### src/rtl/uart_apb_pkg.sv
// ============================================================================
// Module : uart_apb_pkg
// Desc   : Register map and bit positions shared by the UART APB register block.
//          The CTRL loopback bit exists only when UART_APB_LOOPBACK_EN is defined.
// Rev    : 1.0
// ============================================================================
`default_nettype none

package uart_apb_pkg;

  // Register index = PADDR[4:2]
  localparam logic [2:0] c_reg_ctrl   = 3'd0;
  localparam logic [2:0] c_reg_baud   = 3'd1;
  localparam logic [2:0] c_reg_txdata = 3'd2;
  localparam logic [2:0] c_reg_rxdata = 3'd3;
  localparam logic [2:0] c_reg_status = 3'd4;

  localparam int c_ctrl_w          = 7;
  localparam int c_ctrl_en         = 0;
  localparam int c_ctrl_par_en     = 1;
  localparam int c_ctrl_par_odd    = 2;
  localparam int c_ctrl_stop2      = 3;
  localparam int c_ctrl_rx_irq_en  = 4;
  localparam int c_ctrl_tx_irq_en  = 5;
`ifdef UART_APB_LOOPBACK_EN
  localparam int c_ctrl_loopback   = 6;
`endif

  localparam int c_stat_tx_full  = 0;
  localparam int c_stat_rx_empty = 1;
  localparam int c_stat_rx_full  = 2;
  localparam int c_stat_overrun  = 3;

  localparam logic [15:0] c_baud_rst = 16'd1;

endpackage

`default_nettype wire

### src/rtl/uart_rx_fifo.sv
// ============================================================================
// Module : uart_rx_fifo
// Desc   : 8-bit RX byte FIFO; a push while full is dropped unless a pop
//          frees a slot in the same cycle, in which case both take effect.
// Rev    : 1.0
// ============================================================================
`default_nettype none

module uart_rx_fifo #(
  parameter int DEPTH = 4
) (
  input  logic       clk,
  input  logic       rst,
  input  logic       i_push,
  input  logic [7:0] i_data,
  input  logic       i_pop,
  output logic [7:0] o_data,
  output logic       o_full,
  output logic       o_empty,
  output logic       o_overflow
);

  localparam int PTR_W = $clog2(DEPTH);
  localparam int CNT_W = PTR_W + 1;

  logic [7:0]       mem_q [DEPTH];
  logic [PTR_W-1:0] wr_ptr_q, wr_ptr_d;
  logic [PTR_W-1:0] rd_ptr_q, rd_ptr_d;
  logic [CNT_W-1:0] count_q, count_d;
  logic             w_do_push;
  logic             w_do_pop;

  assign o_full     = (count_q == CNT_W'(DEPTH));
  assign o_empty    = (count_q == '0);
  assign w_do_pop   = i_pop & ~o_empty;
  assign w_do_push  = i_push & (~o_full | w_do_pop);
  assign o_overflow = i_push & o_full & ~w_do_pop;
  assign o_data     = mem_q[rd_ptr_q];

  // DEPTH is a power of two, so pointer increments wrap naturally.
  always_comb begin
    wr_ptr_d = wr_ptr_q;
    rd_ptr_d = rd_ptr_q;
    count_d  = count_q;
    if (w_do_push) wr_ptr_d = wr_ptr_q + PTR_W'(1);
    if (w_do_pop)  rd_ptr_d = rd_ptr_q + PTR_W'(1);
    case ({w_do_push, w_do_pop})
      2'b10:   count_d = count_q + CNT_W'(1);
      2'b01:   count_d = count_q - CNT_W'(1);
      default: count_d = count_q;
    endcase
  end

  always_ff @(posedge clk) begin
    if (rst) begin
      wr_ptr_q <= '0;
      rd_ptr_q <= '0;
      count_q  <= '0;
    end else begin
      wr_ptr_q <= wr_ptr_d;
      rd_ptr_q <= rd_ptr_d;
      count_q  <= count_d;
    end
  end

  always_ff @(posedge clk) begin
    if (w_do_push) mem_q[wr_ptr_q] <= i_data;
  end

endmodule

`default_nettype wire

### src/rtl/apb_modport.sv
// ============================================================================
// Module : apb_modport
// Desc   : Zero-wait-state APB3 register block for a UART: CTRL/BAUD/TXDATA/
//          RXDATA/STATUS. Optional loopback via UART_APB_LOOPBACK_EN.
// Rev    : 1.0
// ============================================================================
`default_nettype none

module apb_modport
  import uart_apb_pkg::*;
#(
  parameter int PADDR_WIDTH   = 8,
  parameter int PDATA_WIDTH   = 32,
  parameter int RX_FIFO_DEPTH = 4
) (
  input  logic                   PCLK,
  input  logic                   PRESET,
  input  logic                   PSEL,
  input  logic                   PENABLE,
  input  logic                   PWRITE,
  input  logic [PADDR_WIDTH-1:0] PADDR,
  input  logic [PDATA_WIDTH-1:0] PWDATA,
  output logic [PDATA_WIDTH-1:0] PRDATA,
  output logic                   PREADY,
  output logic                   PSLVERR,
  output logic [7:0]             tx_data,
  output logic                   tx_valid,
  input  logic                   tx_ready,
  input  logic [7:0]             rx_data,
  input  logic                   rx_valid,
  output logic                   uart_en,
  output logic                   parity_en,
  output logic                   parity_odd,
  output logic                   stop2,
  output logic [15:0]            baud_div,
  output logic                   irq
);

`ifdef UART_APB_LOOPBACK_EN
  localparam logic [c_ctrl_w-1:0] c_ctrl_mask = 7'h7F;
`else
  localparam logic [c_ctrl_w-1:0] c_ctrl_mask = 7'h3F;
`endif

  logic [c_ctrl_w-1:0]    ctrl_q, ctrl_d;
  logic [15:0]            baud_q, baud_d;
  logic [7:0]             tx_hold_q, tx_hold_d;
  logic                   tx_full_q, tx_full_d;
  logic                   overrun_q, overrun_d;
  logic [PDATA_WIDTH-1:0] prdata_q, prdata_d;
  logic                   pslverr_q, pslverr_d;

  logic [PDATA_WIDTH-1:0] w_rd_val;
  logic [2:0]             w_idx;
  logic                   w_setup, w_wr_acc, w_rd_acc, w_bad, w_setup_err;
  logic                   w_tx_valid, w_tx_drain, w_tx_load;
  logic                   w_fifo_push, w_fifo_pop;
  logic [7:0]             w_fifo_wdata, w_rx_head;
  logic                   w_rx_full, w_rx_empty, w_rx_ovf;
  logic                   w_unused;

  assign w_idx    = PADDR[4:2];
  assign w_setup  = PSEL & ~PENABLE;
  assign w_wr_acc = PSEL & PENABLE & PWRITE;
  assign w_rd_acc = PSEL & PENABLE & ~PWRITE;
  assign w_bad    = (w_idx > c_reg_status);
  assign w_unused = ^{PADDR, PWDATA};

  // Errors are judged at the setup edge so PSLVERR is valid through access.
  assign w_setup_err = w_bad
                     | (~PWRITE & (w_idx == c_reg_rxdata) & w_rx_empty)
                     | ( PWRITE & (w_idx == c_reg_txdata) & tx_full_q);

`ifdef UART_APB_LOOPBACK_EN
  logic w_lb;
  logic w_lb_push;
  assign w_lb         = ctrl_q[c_ctrl_loopback];
  assign w_lb_push    = w_lb & tx_full_q;
  assign w_tx_valid   = tx_full_q & ~w_lb;
  assign w_tx_drain   = (w_tx_valid & tx_ready) | w_lb_push;
  assign w_fifo_push  = w_lb ? w_lb_push : rx_valid;
  assign w_fifo_wdata = w_lb ? tx_hold_q : rx_data;
`else
  assign w_tx_valid   = tx_full_q;
  assign w_tx_drain   = tx_full_q & tx_ready;
  assign w_fifo_push  = rx_valid;
  assign w_fifo_wdata = rx_data;
`endif

  // A pop only happens when the setup phase actually returned a byte.
  assign w_fifo_pop = w_rd_acc & (w_idx == c_reg_rxdata) & ~w_rx_empty & ~pslverr_q;
  assign w_tx_load  = w_wr_acc & (w_idx == c_reg_txdata) & ~tx_full_q;

  uart_rx_fifo #(
    .DEPTH (RX_FIFO_DEPTH)
  ) u_rx_fifo (
    .clk        (PCLK),
    .rst        (PRESET),
    .i_push     (w_fifo_push),
    .i_data     (w_fifo_wdata),
    .i_pop      (w_fifo_pop),
    .o_data     (w_rx_head),
    .o_full     (w_rx_full),
    .o_empty    (w_rx_empty),
    .o_overflow (w_rx_ovf)
  );

  always_comb begin
    w_rd_val = '0;
    case (w_idx)
      c_reg_ctrl:   w_rd_val[c_ctrl_w-1:0] = ctrl_q;
      c_reg_baud:   w_rd_val[15:0]         = baud_q;
      c_reg_rxdata: if (!w_rx_empty) w_rd_val[7:0] = w_rx_head;
      c_reg_status: begin
        w_rd_val[c_stat_tx_full]  = tx_full_q;
        w_rd_val[c_stat_rx_empty] = w_rx_empty;
        w_rd_val[c_stat_rx_full]  = w_rx_full;
        w_rd_val[c_stat_overrun]  = overrun_q;
      end
      default: w_rd_val = '0;
    endcase
  end

  always_comb begin
    ctrl_d    = ctrl_q;
    baud_d    = baud_q;
    tx_hold_d = tx_hold_q;
    tx_full_d = tx_full_q;
    overrun_d = overrun_q;
    prdata_d  = prdata_q;
    pslverr_d = pslverr_q;

    if (w_setup) begin
      pslverr_d = w_setup_err;
      if (!PWRITE) prdata_d = w_rd_val;
    end

    if (w_wr_acc && w_idx == c_reg_ctrl) ctrl_d = PWDATA[c_ctrl_w-1:0] & c_ctrl_mask;
    if (w_wr_acc && w_idx == c_reg_baud) baud_d = PWDATA[15:0];

    if (w_tx_load) begin
      tx_hold_d = PWDATA[7:0];
      tx_full_d = 1'b1;
    end else if (w_tx_drain) begin
      tx_full_d = 1'b0;
    end

    // A new overflow wins over a same-cycle write-1-to-clear.
    if (w_wr_acc && w_idx == c_reg_status && PWDATA[c_stat_overrun]) overrun_d = 1'b0;
    if (w_rx_ovf) overrun_d = 1'b1;
  end

  always_ff @(posedge PCLK) begin
    if (PRESET) begin
      ctrl_q    <= '0;
      baud_q    <= c_baud_rst;
      tx_hold_q <= '0;
      tx_full_q <= 1'b0;
      overrun_q <= 1'b0;
      prdata_q  <= '0;
      pslverr_q <= 1'b0;
    end else begin
      ctrl_q    <= ctrl_d;
      baud_q    <= baud_d;
      tx_hold_q <= tx_hold_d;
      tx_full_q <= tx_full_d;
      overrun_q <= overrun_d;
      prdata_q  <= prdata_d;
      pslverr_q <= pslverr_d;
    end
  end

  assign PRDATA     = prdata_q;
  assign PSLVERR    = pslverr_q;
  assign PREADY     = 1'b1;
  assign tx_data    = tx_hold_q;
  assign tx_valid   = w_tx_valid;
  assign uart_en    = ctrl_q[c_ctrl_en];
  assign parity_en  = ctrl_q[c_ctrl_par_en];
  assign parity_odd = ctrl_q[c_ctrl_par_odd];
  assign stop2      = ctrl_q[c_ctrl_stop2];
  assign baud_div   = baud_q;
  assign irq        = (ctrl_q[c_ctrl_rx_irq_en] & ~w_rx_empty)
                    | (ctrl_q[c_ctrl_tx_irq_en] & ~tx_full_q);

endmodule

`default_nettype wire

### config.mk
export PLATFORM = ihp-sg13g2
export DESIGN_NAME = apb_modport
export DESIGN_NICKNAME = d
export VERILOG_FILES = /design/src/rtl/uart_apb_pkg.sv /design/src/rtl/uart_rx_fifo.sv /design/src/rtl/apb_modport.sv
export SDC_FILE = /design/constraint.sdc
export NUM_CORES = 1
export LEC_CHECK = 0
export BUFFER_PORTS_ARGS = -buffer_cell sg13g2_buf_1
export CAP_MARGIN = 20
export CELL_PAD_IN_SITES_DETAIL_PLACEMENT = 2
export CELL_PAD_IN_SITES_GLOBAL_PLACEMENT = 2
export CORE_MARGIN = 20
export CORE_UTILIZATION = 39
export CTS_BUF_LIST = sg13g2_buf_2 sg13g2_buf_4 sg13g2_buf_8
export DETAILED_ROUTE_END_ITERATION = 10
export GPL_TIMING_DRIVEN = 0
export PLACE_DENSITY = 0.95
export SETUP_SLACK_MARGIN = 0.05
export SLEW_MARGIN = 30
export SYNTH_ARGS = -nofsm -noshare
export SYNTH_HDL_FRONTEND = slang
export SYNTH_SLANG_ARGS = --single-unit
### constraint.sdc
create_clock -name PCLK -period 4.6 [get_ports PCLK]
set_input_delay 0.92 -clock PCLK [delete_from_list [all_inputs] [get_ports PCLK]]
set_output_delay 0.92 -clock PCLK [all_outputs]
set_load 0.1 [all_outputs]
==> results.py, run 1 <==
metrics = {
    "route": {
        "route.detailed.drc": 0,
        "vias_per_cell": 5.545,
        "first_pass_iters": 4,
        "wl_mm": 19.65,
        "drt_iter0_drc": 196,
        "ant_nets": 0,
        "wl_per_cell_um": 32.15,
        "vias": 3388,
    },
    "grt": {
        "grt_max_degree": 17,
        "grt_antenna_before_repair": 0,
        "gr-total-overflow": 0,
        "grtUsageTotal": 0.08443,
        "grt_pass1_vias": 3822,
        "grt_pass1_wl_mm": 29.41,
    },
    "logic_synthesis": {
        "syn_area_per_cell_um2": 19.55,
        "synth-warning-count": 1,
        "yosys-top-cells-area": "dfrbpq_1, mux2_1, nand2_1, a21oi_1, mux4_1",
        "synth_seq_cells": 90,
        "yosysSeqAreaShare": 0.5783,
        "yosys.area.top_type": "dfrbpq_1",
        "synth_top_cell_area_share": 0.5783,
        "synthCells": 390,
        "synth.distinct_cells": 30,
        "synth_area_mm2": 0.007624,
    },
    "power": {
        "p_leak_uw": 0.6179,
        "ir_drop_mv": 3.317,
        "powerDensity_mw_per_mm2": 201.9,
        "power_frac_comb": 0.105,
        "switchingPower_uw": 364.8,
        "power.internal_uw": 1552,
        "clkPwrFrac": 0.251,
        "switching_share": 0.1903,
        "p_seq_frac": 0.645,
    },
    "clock_tree": {
        "clock_latency_ns": 0.23,
        "cts_sinks": 90,
        "root_buffer": "buf_8",
        "postCtsResizedCells": 0,
        "cts.clk_slew.worst_paths_ns": 0.03,
        "cts_hold_buf": 0,
        "htreeDepth": 4,
        "cts_buffer_depth": 2,
        "cts_tree": "done",
        "numCtsBuffers": 17,
        "cts_setup_buffers": 0,
    },
    "status": {
        "violations": "fanout limit",
        "status": "finished with violations",
    },
    "sta": {
        "finalClockSkew_ns": 0.004840,
        "grt_setup_unrepaired": "false",
        "worst_pin_slew_ns": 0.4494,
        "period_needed_ns": 2.538,
        "finalCritPeriodShare": 0.5517,
        "final-hold-violation-count": 0,
        "slew_headroom": 0.8208,
        "tns_ns": 0,
        "fmax_mhz": 394.0,
        "setup_viol": 0,
        "fanout_violations": 1,
        "slew_violations": 0,
    },
    "cells_and_area": {
        "mostFrequentLayoutCell": "buf_1",
        "layout.nets": 662,
        "layout_common_cells": "buf_1, tiehi, dfrbpq_1",
        "drive_above_1_share": 0.04092,
        "area_delta_synth_final_pct": 24.54,
        "n_antenna_cell": 0,
        "stdcell_count": 611,
    },
    "place": {
        "gp_congestion": 0.5180,
        "dpl.hpwl_mm": 15.06,
        "placedCellCount": 588,
        "port_buffers": 79,
    },
    "floorplanning": {
        "well_tap_count": 0,
        "start_util": 0.4025,
        "die_h_um": 179.8,
        "io_pins": 119,
        "die_x_um": 179.8,
        "rows": 36,
        "core_area_mm2": 0.01894,
        "die-area_mm2": 0.03233,
    },
    "worst_setup_path": {
        "regToRegSetupSlack_ns": 2.83,
        "path_buf_inv": 6,
        "cpLargestDelayFamily": "buffers and inverters",
        "reg2reg_from": "u_rx_fifo.count_q[0]",
        "rr_endpoint": "u_rx_fifo.mem_q[1][5]",
        "worstPathArrival_ns": 2.64,
        "worstPathCellList": "buf_1 -> buf_2 -> buf_1 -> nor2b_1 -> and2_1 -> and4_1 -> buf_1 -> buf_2 -> buf_1 -> nand2_1 -> a21oi_1",
        "crit_fanout": 8,
        "cpMostUsedCell": "buf_1",
        "cp_data_required_time_ns": 4.70,
        "slowest_stage": "nor2b_1",
        "cpPeakStageDelay_ns": 0.30,
        "rr_worst_depth": 5,
        "startpoint_type": "primary input",
        "critPathKind": "in2reg",
        "setup.worst_path.start": "PADDR[2]",
        "cp-end-kind": "register",
    },
    "worst_hold_path": {
        "min_path_cells": 2,
        "worstHoldStart": "PRDATA[3]",
        "hold_class": "reg2reg",
        "worstHoldEndpoint": "PRDATA[3]",
    },
    "flow_run": {
        "drv_cap": 0,
    },
}
## per-stage QoR
stage / util / area (um2) / worst slack, ns / hold WS (ns) / power [uW]
floorplan: - / 8386 / 2.367 / 0.2795 / 1383
global placement: 0.4730 / 8960 / 2.144 / 0.2916 / 1423
detailed placement: 0.4784 / 9061 / 1.829 / 0.2971 / 1440
CTS: 0.5012 / 9495 / 2.042 / 0.3071 / 1923
global route: 0.5012 / 9495 / 1.929 / 0.3253 / 1976
finish: 0.5012 / 9495 / 2.062 / 0.3049 / 1917
## metal layers
metal | part of all wire | track usage | vias to the layer above | wire, um
Metal1 | - | - | 1747 | -
Metal2 | 0.57 | 0.2272 | 1607 | 11260
Metal3 | 0.41 | 0.1210 | 34 | 7981
Metal4 | 0.021 | 0.001841 | 0 | 405
Metal5 | 0 | 0 | - | 0
## Yosys cell counts, drive strengths merged
master  count
a21o        1
a21oi      38
a221oi      8
a22oi       9
and2        5
and4        1
buf        37
dfrbpq     90
inv         6
mux2       37
mux4        8
nand2      53
nand2b     17
nand3       2
nand3b      1
nand4       1
nor2       33
nor2b       7
nor3       10
nor4        2
o21ai      10
or2         2
or3         3
tiehi       1
tielo       1
xnor2       4
xor2        3
## power by group through the flow
stage          Combinational, uW  Sequential (uW)  Clock [uW]
2_1_floorplan                135             1250           0
3_3_place_gp                 185             1240           0
3_5_place_dp                 195             1250           0
4_1_cts                      198             1240         488
5_1_grt                      218             1240         515
6_report                     201             1240         480
## cell families after synthesis
kind of cell / synth area share
multiplexers: 0.1280
AND/OR/NAND/NOR: 0.1497
flip-flops: 0.5783
AO/OA/AOI/OAI: 0.08682
buffers and inverters: 0.04189
other: 0.001904
XOR/XNOR: 0.01333
## registers in the layout, indices dropped and copies added, names as in the netlist, named ones only
| name | count |
|---|---|
| overrun_q | 1 |
| u_rx_fifo.count_q | 3 |
| tx_data | 8 |
| baud_div | 16 |
| u_rx_fifo.mem_q | 32 |
| u_rx_fifo.wr_ptr_q | 2 |
| tx_valid | 1 |
| PRDATA | 16 |
| u_rx_fifo.rd_ptr_q | 2 |
| ctrl_q | 6 |
| PSLVERR | 1 |
## worst max-delay path by stage
stage	endpoint	slack, ns	cells after the start
6_report	baud_div[9]	2.06	11
5_1_grt	baud_div[13]	1.93	11
4_1_cts	baud_div[9]	2.04	11
3_5_place_dp	baud_div[13]	1.83	11
3_3_place_gp	u_rx_fifo.mem_q[1][7]	2.14	6
2_1_floorplan	irq	2.37	1
## worst register-to-register path: cells and delay by family, from the launching register on
family | cells | stage delay [ns]
AND/OR/NAND/NOR | 3 | 0.87
AO/OA/AOI/OAI | 1 | 0.30
flip-flops | 1 | 0.25
multiplexers | 1 | 0.24
## layout make-up
type / count / area (um2)
Buffer: 37 / 286.7
Clock buffer: 17 / 401.0
Clock inverter: 6 / 32.66
Fill cell: 1210 / 9448
Inverter: 6 / 32.66
Multi-Input combinational cell: 255 / 2881
Sequential cell: 90 / 4409
Tie cell: 107 / 776.6
Timing Repair Buffer: 93 / 675.0
No activity file was read; power rests on OpenSTA's default activity.
==> run 2, diff against run 1 <==
ABC_AREA = 1   (was unset)
CORE_UTILIZATION = 31   (was 39)
PLACE_DENSITY = 0.86   (was 0.95)
clock period = 2.25 ns   (was 4.6 ns; I/O delays follow)
==> run 2 against run 1 <==
- non-clock buffer count up 13
- register-to-register slack worse by 2.4 ns
- sequential power grew 97%
- utilization down 9.5 points
- highest routed layer is now Metal5
- the run still ends with fanout limit unresolved
- critical path type unchanged
- worst hold slack worse by 0.015 ns
- cell count rose by 17%
- synthesized cell count is 25% higher
- sequential cell count stayed put
- synthesized area rose by 0.95%
- wire length up 9.6%
- largest cell class unchanged
==> results.py, run 2 <==
metrics = {
    "sta": {
        "finalClockSkew_ns": 0.005199,
        "fanout_violations": 1,
        "finalCritPeriodShare": 0.8844,
        "slew_violations": 0,
        "fmax_mhz": 502.5,
        "hold_slack_ns": 0.2900,
        "tns_ns": 0,
        "final-hold-violation-count": 0,
        "worst_pin_slew_ns": 0.4451,
        "period_needed_ns": 1.990,
        "slew_headroom": 0.8225,
        "grt_setup_unrepaired": "false",
        "setup_viol": 0,
    },
    "floorplanning": {
        "die_h_um": 197.6,
        "start_util": 0.3243,
        "rows": 40,
        "well_tap_count": 0,
        "die-area_mm2": 0.03903,
        "io_pins": 119,
        "die_x_um": 197.6,
        "core_area_mm2": 0.02373,
    },
    "cells_and_area": {
        "n_antenna_cell": 0,
        "largest_reg_flops": 32,
        "fin_util": 0.4059,
        "fillers": 1661,
        "drive_above_1_share": 0.04463,
        "post-route-cell-area_mm2": 0.009633,
        "layout_common_cells": "buf_1, tiehi, dfrbpq_1",
        "largest-register": "u_rx_fifo.mem_q",
        "layout.nets": 768,
        "area_delta_synth_final_pct": 25.15,
        "mostFrequentLayoutCell": "buf_1",
    },
    "worst_setup_path": {
        "cp-end-kind": "register",
        "crit_fanout": 8,
        "setup.worst_path.start": "PADDR[4]",
        "startpoint_type": "primary input",
        "worstPathArrival_ns": 2.09,
        "critPathKind": "in2reg",
        "cp_data_required_time_ns": 2.35,
        "reg2reg_from": "u_rx_fifo.count_q[0]",
    },
    "route": {
        "ant_nets": 0,
        "wirelength_metal2_mm": 12.14,
        "vias": 3906,
        "top_layer_used": "Metal5",
        "wl_metal3_mm": 8.780,
        "wl_per_cell_um": 30.03,
        "first_pass_iters": 4,
        "wl_mm": 21.54,
        "route.detailed.drc": 0,
        "drt_iter0_drc": 192,
        "dr_wl_metal4_um": 601,
        "vias_per_cell": 5.448,
    },
    "power": {
        "finalPower_uw": 3799,
        "switchingPower_uw": 767.7,
        "ir_drop_mv": 6.539,
        "clkPwrFrac": 0.260,
        "p_leak_uw": 0.8917,
        "powerDensity_mw_per_mm2": 394.4,
        "power.internal_uw": 3030,
        "switching_share": 0.2021,
        "power_frac_comb": 0.098,
        "p_seq_frac": 0.641,
    },
    "clock_tree": {
        "cts_hold_buf": 0,
        "cts.clk_slew.worst_paths_ns": 0.03,
        "htreeDepth": 4,
        "numCtsBuffers": 17,
        "cts_tree": "done",
        "cts_sinks": 90,
        "cts_buffer_depth": 2,
        "cts_setup_buffers": 0,
        "postCtsResizedCells": 0,
        "clock_latency_ns": 0.23,
        "root_buffer": "buf_8",
    },
    "logic_synthesis": {
        "synth_seq_cells": 90,
        "yosys-top-cells-area": "dfrbpq_1, o21ai_1, a21oi_1, nand2_1, inv_1",
        "yosysSeqAreaShare": 0.5729,
        "synthCells": 487,
        "synth_common_cells": "dfrbpq_1, o21ai_1, inv_1, a21oi_1, nand2_1",
        "synth-warning-count": 1,
        "synth.distinct_cells": 26,
        "synth.most_common_cell": "dfrbpq_1",
        "synth_top_cell_area_share": 0.5729,
        "yosys.area.top_type": "dfrbpq_1",
        "synth_area_mm2": 0.007697,
        "syn_area_per_cell_um2": 15.80,
        "synth_flop_cell": "dfrbpq_1",
    },
    "grt": {
        "grt_pass1_vias": 4289,
        "grt_pass1_wl_mm": 32.36,
        "grt_antenna_before_repair": 0,
        "grtUsageTotal": 0.07514,
        "gr-total-overflow": 0,
        "grt_max_degree": 17,
    },
    "flow_run": {
        "drv_cap": 0,
    },
    "worst_hold_path": {
        "hold_class": "reg2reg",
        "worstHoldStart": "tx_data[4]",
    },
    "place": {
        "dpl.hpwl_mm": 17.35,
        "gp_congestion": 0.5312,
        "port_buffers": 79,
        "dpl_cell_area_mm2": 0.009199,
    },
    "status": {
        "status": "finished with violations",
        "violations": "fanout limit",
    },
}
run 2: cell types whose count changed in the layout (fill, tap and decap cells not counted), sizes merged, moves of 4 or more:
cell,delta
inv,+64
nand2b,-12
nand3,+11
mux2,-37
and2,-4
nand4,+4
o21ai,+79
mux4,-8
buf,+13
nor2,-7
nand2,+4
a21oi,+20
run 2: area by class of cell:
| cell class | count | area, um2 | share of cell area |
|---|---|---|---|
| tie | 107 | 776.6 | 0.08062 |
| sequential | 90 | 4409 | 0.4577 |
| clock inverter | 6 | 32.66 | 0.003390 |
| timing repair buffer | 102 | 740.3 | 0.07685 |
| inverter | 70 | 391.9 | 0.04069 |
| clock buffer | 17 | 401.0 | 0.04163 |
| buffer | 41 | 359.3 | 0.03730 |
| multi-input combinational | 284 | 2522 | 0.2618 |
run 2: logic make-up after synthesis:
| logic type | share of synthesized area |
|---|---|
| compound gates | 0.1982 |
| xor+xnor | 0.001886 |
| buf+inv | 0.09760 |
| flops | 0.5729 |
| other cells | 0.001886 |
| simple gates | 0.1275 |
run 2: power by group through the flow:
stage | clock network (uW) | registers (uW) | logic (uW)
detailed placement | 0 | 2460 | 365
global route | 1060 | 2450 | 417
finish | 989 | 2440 | 374
global placement | 0 | 2450 | 340
CTS | 1010 | 2440 | 370
floorplan | 0 | 2480 | 229
run 2: per-stage QoR:
step	instances	worst slack, ns
floorplan	592	0.7364
global placement	671	0.4456
detailed placement	694	0.07018
CTS	717	0.2963
global route	717	0.1874
finish	717	0.2601
run 2: final timing paths:
check,slack [ns],depth (start not counted),end
worst max-delay path,0.26,14,u_rx_fifo.mem_q[0][6]
worst min-delay path,0.29,2,tx_data[4]
worst max register to register,0.43,12,u_rx_fifo.mem_q[0][6]
worst min register to register,0.29,2,tx_data[4]
run 2: worst max-delay path: stages:
cell,delay [ns]
buf_1,0.12
inv_4,0.05
nand3_1,0.12
nor2_2,0.11
buf_1,0.23
nand2_2,0.16
nand2b_2,0.09
nand2_2,0.08
inv_4,0.04
nand2_2,0.18
buf_8,0.14
buf_1,0.18
nand2_1,0.09
o21ai_1,0.06
run 2: metal layers:
layer	vias up	global-route usage
Metal5	-	0
Metal4	2	0.003300
Metal3	68	0.1117
Metal2	1815	0.1956
Metal1	2021	-
==> run 3, diff against run 2 <==
ABC_AREA = unset   (was 1)
CORE_UTILIZATION = 33   (was 31)
CTS_CLUSTER_SIZE = 8   (was unset)
PLACE_DENSITY = 0.87   (was 0.86)
==> run 3 against run 2 <==
- the flow still finishes with violations (fanout limit)
- first-iteration DRC count down 28%
- clock power down 2.1%
- count of clock-buffer cells in the layout unchanged
- wire length down 15%
- fmax down 0.71%
- critical path type unchanged
- critical endpoint is now baud_div[14]
- highest routed layer is now Metal4
==> results.py, run 3 (same netlist as run 1, synthesis figures left out) <==
metrics = {
    "status": {
        "status": "finished with violations",
        "violations": "fanout limit",
    },
    "route": {
        "wl_mm": 18.40,
        "first_pass_iters": 4,
        "ant_nets": 0,
        "wl_per_cell_um": 30.12,
        "route.detailed.drc": 0,
        "drt_iter0_drc": 138,
        "vias": 3325,
        "vias_per_cell": 5.442,
    },
    "clock_tree": {
        "cts_tree": "done",
        "cts_buffer_depth": 2,
        "postCtsResizedCells": 0,
        "cts_setup_buffers": 0,
        "cts_hold_buf": 0,
        "htreeDepth": 4,
        "clock_latency_ns": 0.23,
        "numCtsBuffers": 17,
        "root_buffer": "buf_8",
        "cts.clk_slew.worst_paths_ns": 0.03,
        "cts_sinks": 90,
    },
    "worst_setup_path": {
        "rr_worst_depth": 5,
        "regToRegSetupSlack_ns": 0.54,
        "setup.worst_path.start": "PADDR[2]",
        "startpoint_type": "primary input",
        "rr_endpoint": "u_rx_fifo.mem_q[3][5]",
        "cp-end-kind": "register",
        "reg2reg_from": "u_rx_fifo.count_q[0]",
        "worstPathArrival_ns": 2.10,
        "crit_end": "baud_div[14]",
        "critPathKind": "in2reg",
        "cp_data_required_time_ns": 2.34,
        "crit_fanout": 8,
    },
    "grt": {
        "grtUsageTotal": 0.06883,
        "grt_antenna_before_repair": 0,
        "grt_pass1_vias": 3692,
        "grt_max_degree": 17,
        "grt_pass1_wl_mm": 27.85,
        "gr-total-overflow": 0,
    },
    "cells_and_area": {
        "multiInputGateArea_mm2": 0.002885,
        "area_delta_synth_final_pct": 24.58,
        "stdcell_count": 611,
        "layout.nets": 662,
        "layout_common_cells": "buf_1, tiehi, dfrbpq_1",
        "regArea_mm2": 0.004409,
        "drive_above_1_share": 0.04255,
        "post-route-cell-area_mm2": 0.009498,
        "fin_util": 0.4248,
        "n_antenna_cell": 0,
        "largest-register": "u_rx_fifo.mem_q",
        "fillers": 1480,
        "largest_reg_flops": 32,
        "mostFrequentLayoutCell": "buf_1",
    },
    "sta": {
        "finalCritPeriodShare": 0.8907,
        "slew_headroom": 0.8195,
        "tns_ns": 0,
        "worst_pin_slew_ns": 0.4527,
        "fmax_mhz": 499.0,
        "final-hold-violation-count": 0,
        "period_needed_ns": 2.004,
        "setup_viol": 0,
        "grt_setup_unrepaired": "false",
        "slew_violations": 0,
        "finalClockSkew_ns": 0.005776,
        "fanout_violations": 1,
    },
    "place": {
        "gp_congestion": 0.4940,
        "placedCellCount": 588,
        "port_buffers": 79,
        "dpl.hpwl_mm": 14.86,
        "dpl_cell_area_mm2": 0.009061,
    },
    "flow_run": {
        "drv_cap": 0,
    },
    "floorplanning": {
        "die_x_um": 192.0,
        "die_h_um": 192.0,
        "start_util": 0.3410,
        "die-area_mm2": 0.03686,
        "rows": 39,
        "io_pins": 119,
        "core_area_mm2": 0.02236,
        "well_tap_count": 0,
    },
    "power": {
        "power.internal_uw": 3173,
        "clkPwrFrac": 0.249,
        "power_frac_comb": 0.104,
        "switchingPower_uw": 721.2,
        "finalPower_uw": 3895,
        "p_leak_uw": 0.8288,
        "p_seq_frac": 0.648,
        "powerDensity_mw_per_mm2": 410.1,
        "switching_share": 0.1852,
        "ir_drop_mv": 6.072,
    },
    "worst_hold_path": {
        "hold_class": "reg2reg",
    },
}
## run 3: cell types whose count changed in the layout (fill, tap and decap cells not counted), sizes merged, moves of 11 or more
| cell | previous run | this run |
|---|---|---|
| nand2b | 5 | 17 |
| inv | 76 | 12 |
| o21ai | 89 | 10 |
| a21oi | 58 | 38 |
| buf | 160 | 147 |
| nand3 | 13 | 2 |
| mux2 | 0 | 37 |
## run 3: metrics by stage
step	hold WS, ns	setup WS (ns)
floorplan	0.2795	0.4872
global placement	0.2904	0.1958
detailed placement	0.2950	-0.08242
CTS	0.3045	0.1756
global route	0.3232	0.1244
finish	0.3011	0.2459
## run 3: power groups by stage
stage	sequential, uW	clock (uW)	combinational [uW]
3_5_place_dp	2550	0	396
5_1_grt	2540	1050	441
3_3_place_gp	2530	0	378
4_1_cts	2530	988	401
6_report	2520	968	404
2_1_floorplan	2550	0	275
## run 3: final cells by class
type                            count  area share
Buffer                             37     0.03018
Clock buffer                       17     0.04222
Clock inverter                      6    0.003438
Inverter                            6    0.003438
Multi-Input combinational cell    255      0.3037
Sequential cell                    90      0.4642
Tie cell                          107     0.08176
Timing Repair Buffer               93     0.07106
## run 3: critical path, cell delays in order
cell and delay, ns:
buf_1 0.08, buf_2 0.10, buf_1 0.17, nor2b_2 0.23
and2_1 0.19, and4_1 0.18, buf_1 0.17, buf_2 0.13
buf_1 0.18, nand2_1 0.11, a21oi_1 0.10
## run 3: worst min path at each step
stage / cells past startpoint / to / slack, ns / start
6_report: 2 / tx_data[3] / 0.30 / tx_data[3]
5_1_grt: 2 / tx_data[4] / 0.32 / tx_data[4]
4_1_cts: 2 / tx_data[3] / 0.30 / tx_data[3]
3_5_place_dp: 2 / tx_data[3] / 0.30 / tx_data[3]
3_3_place_gp: 2 / tx_data[1] / 0.29 / tx_data[1]
2_1_floorplan: 2 / overrun_q / 0.28 / overrun_q
## run 3: layer usage
layer   up-vias  routed length [um]  GRT usage
Metal1     1739                   -          -
Metal2     1563               11230     0.1928
Metal3       23                7026    0.09413
Metal4        0                 148          0
Metal5        -                   0          0
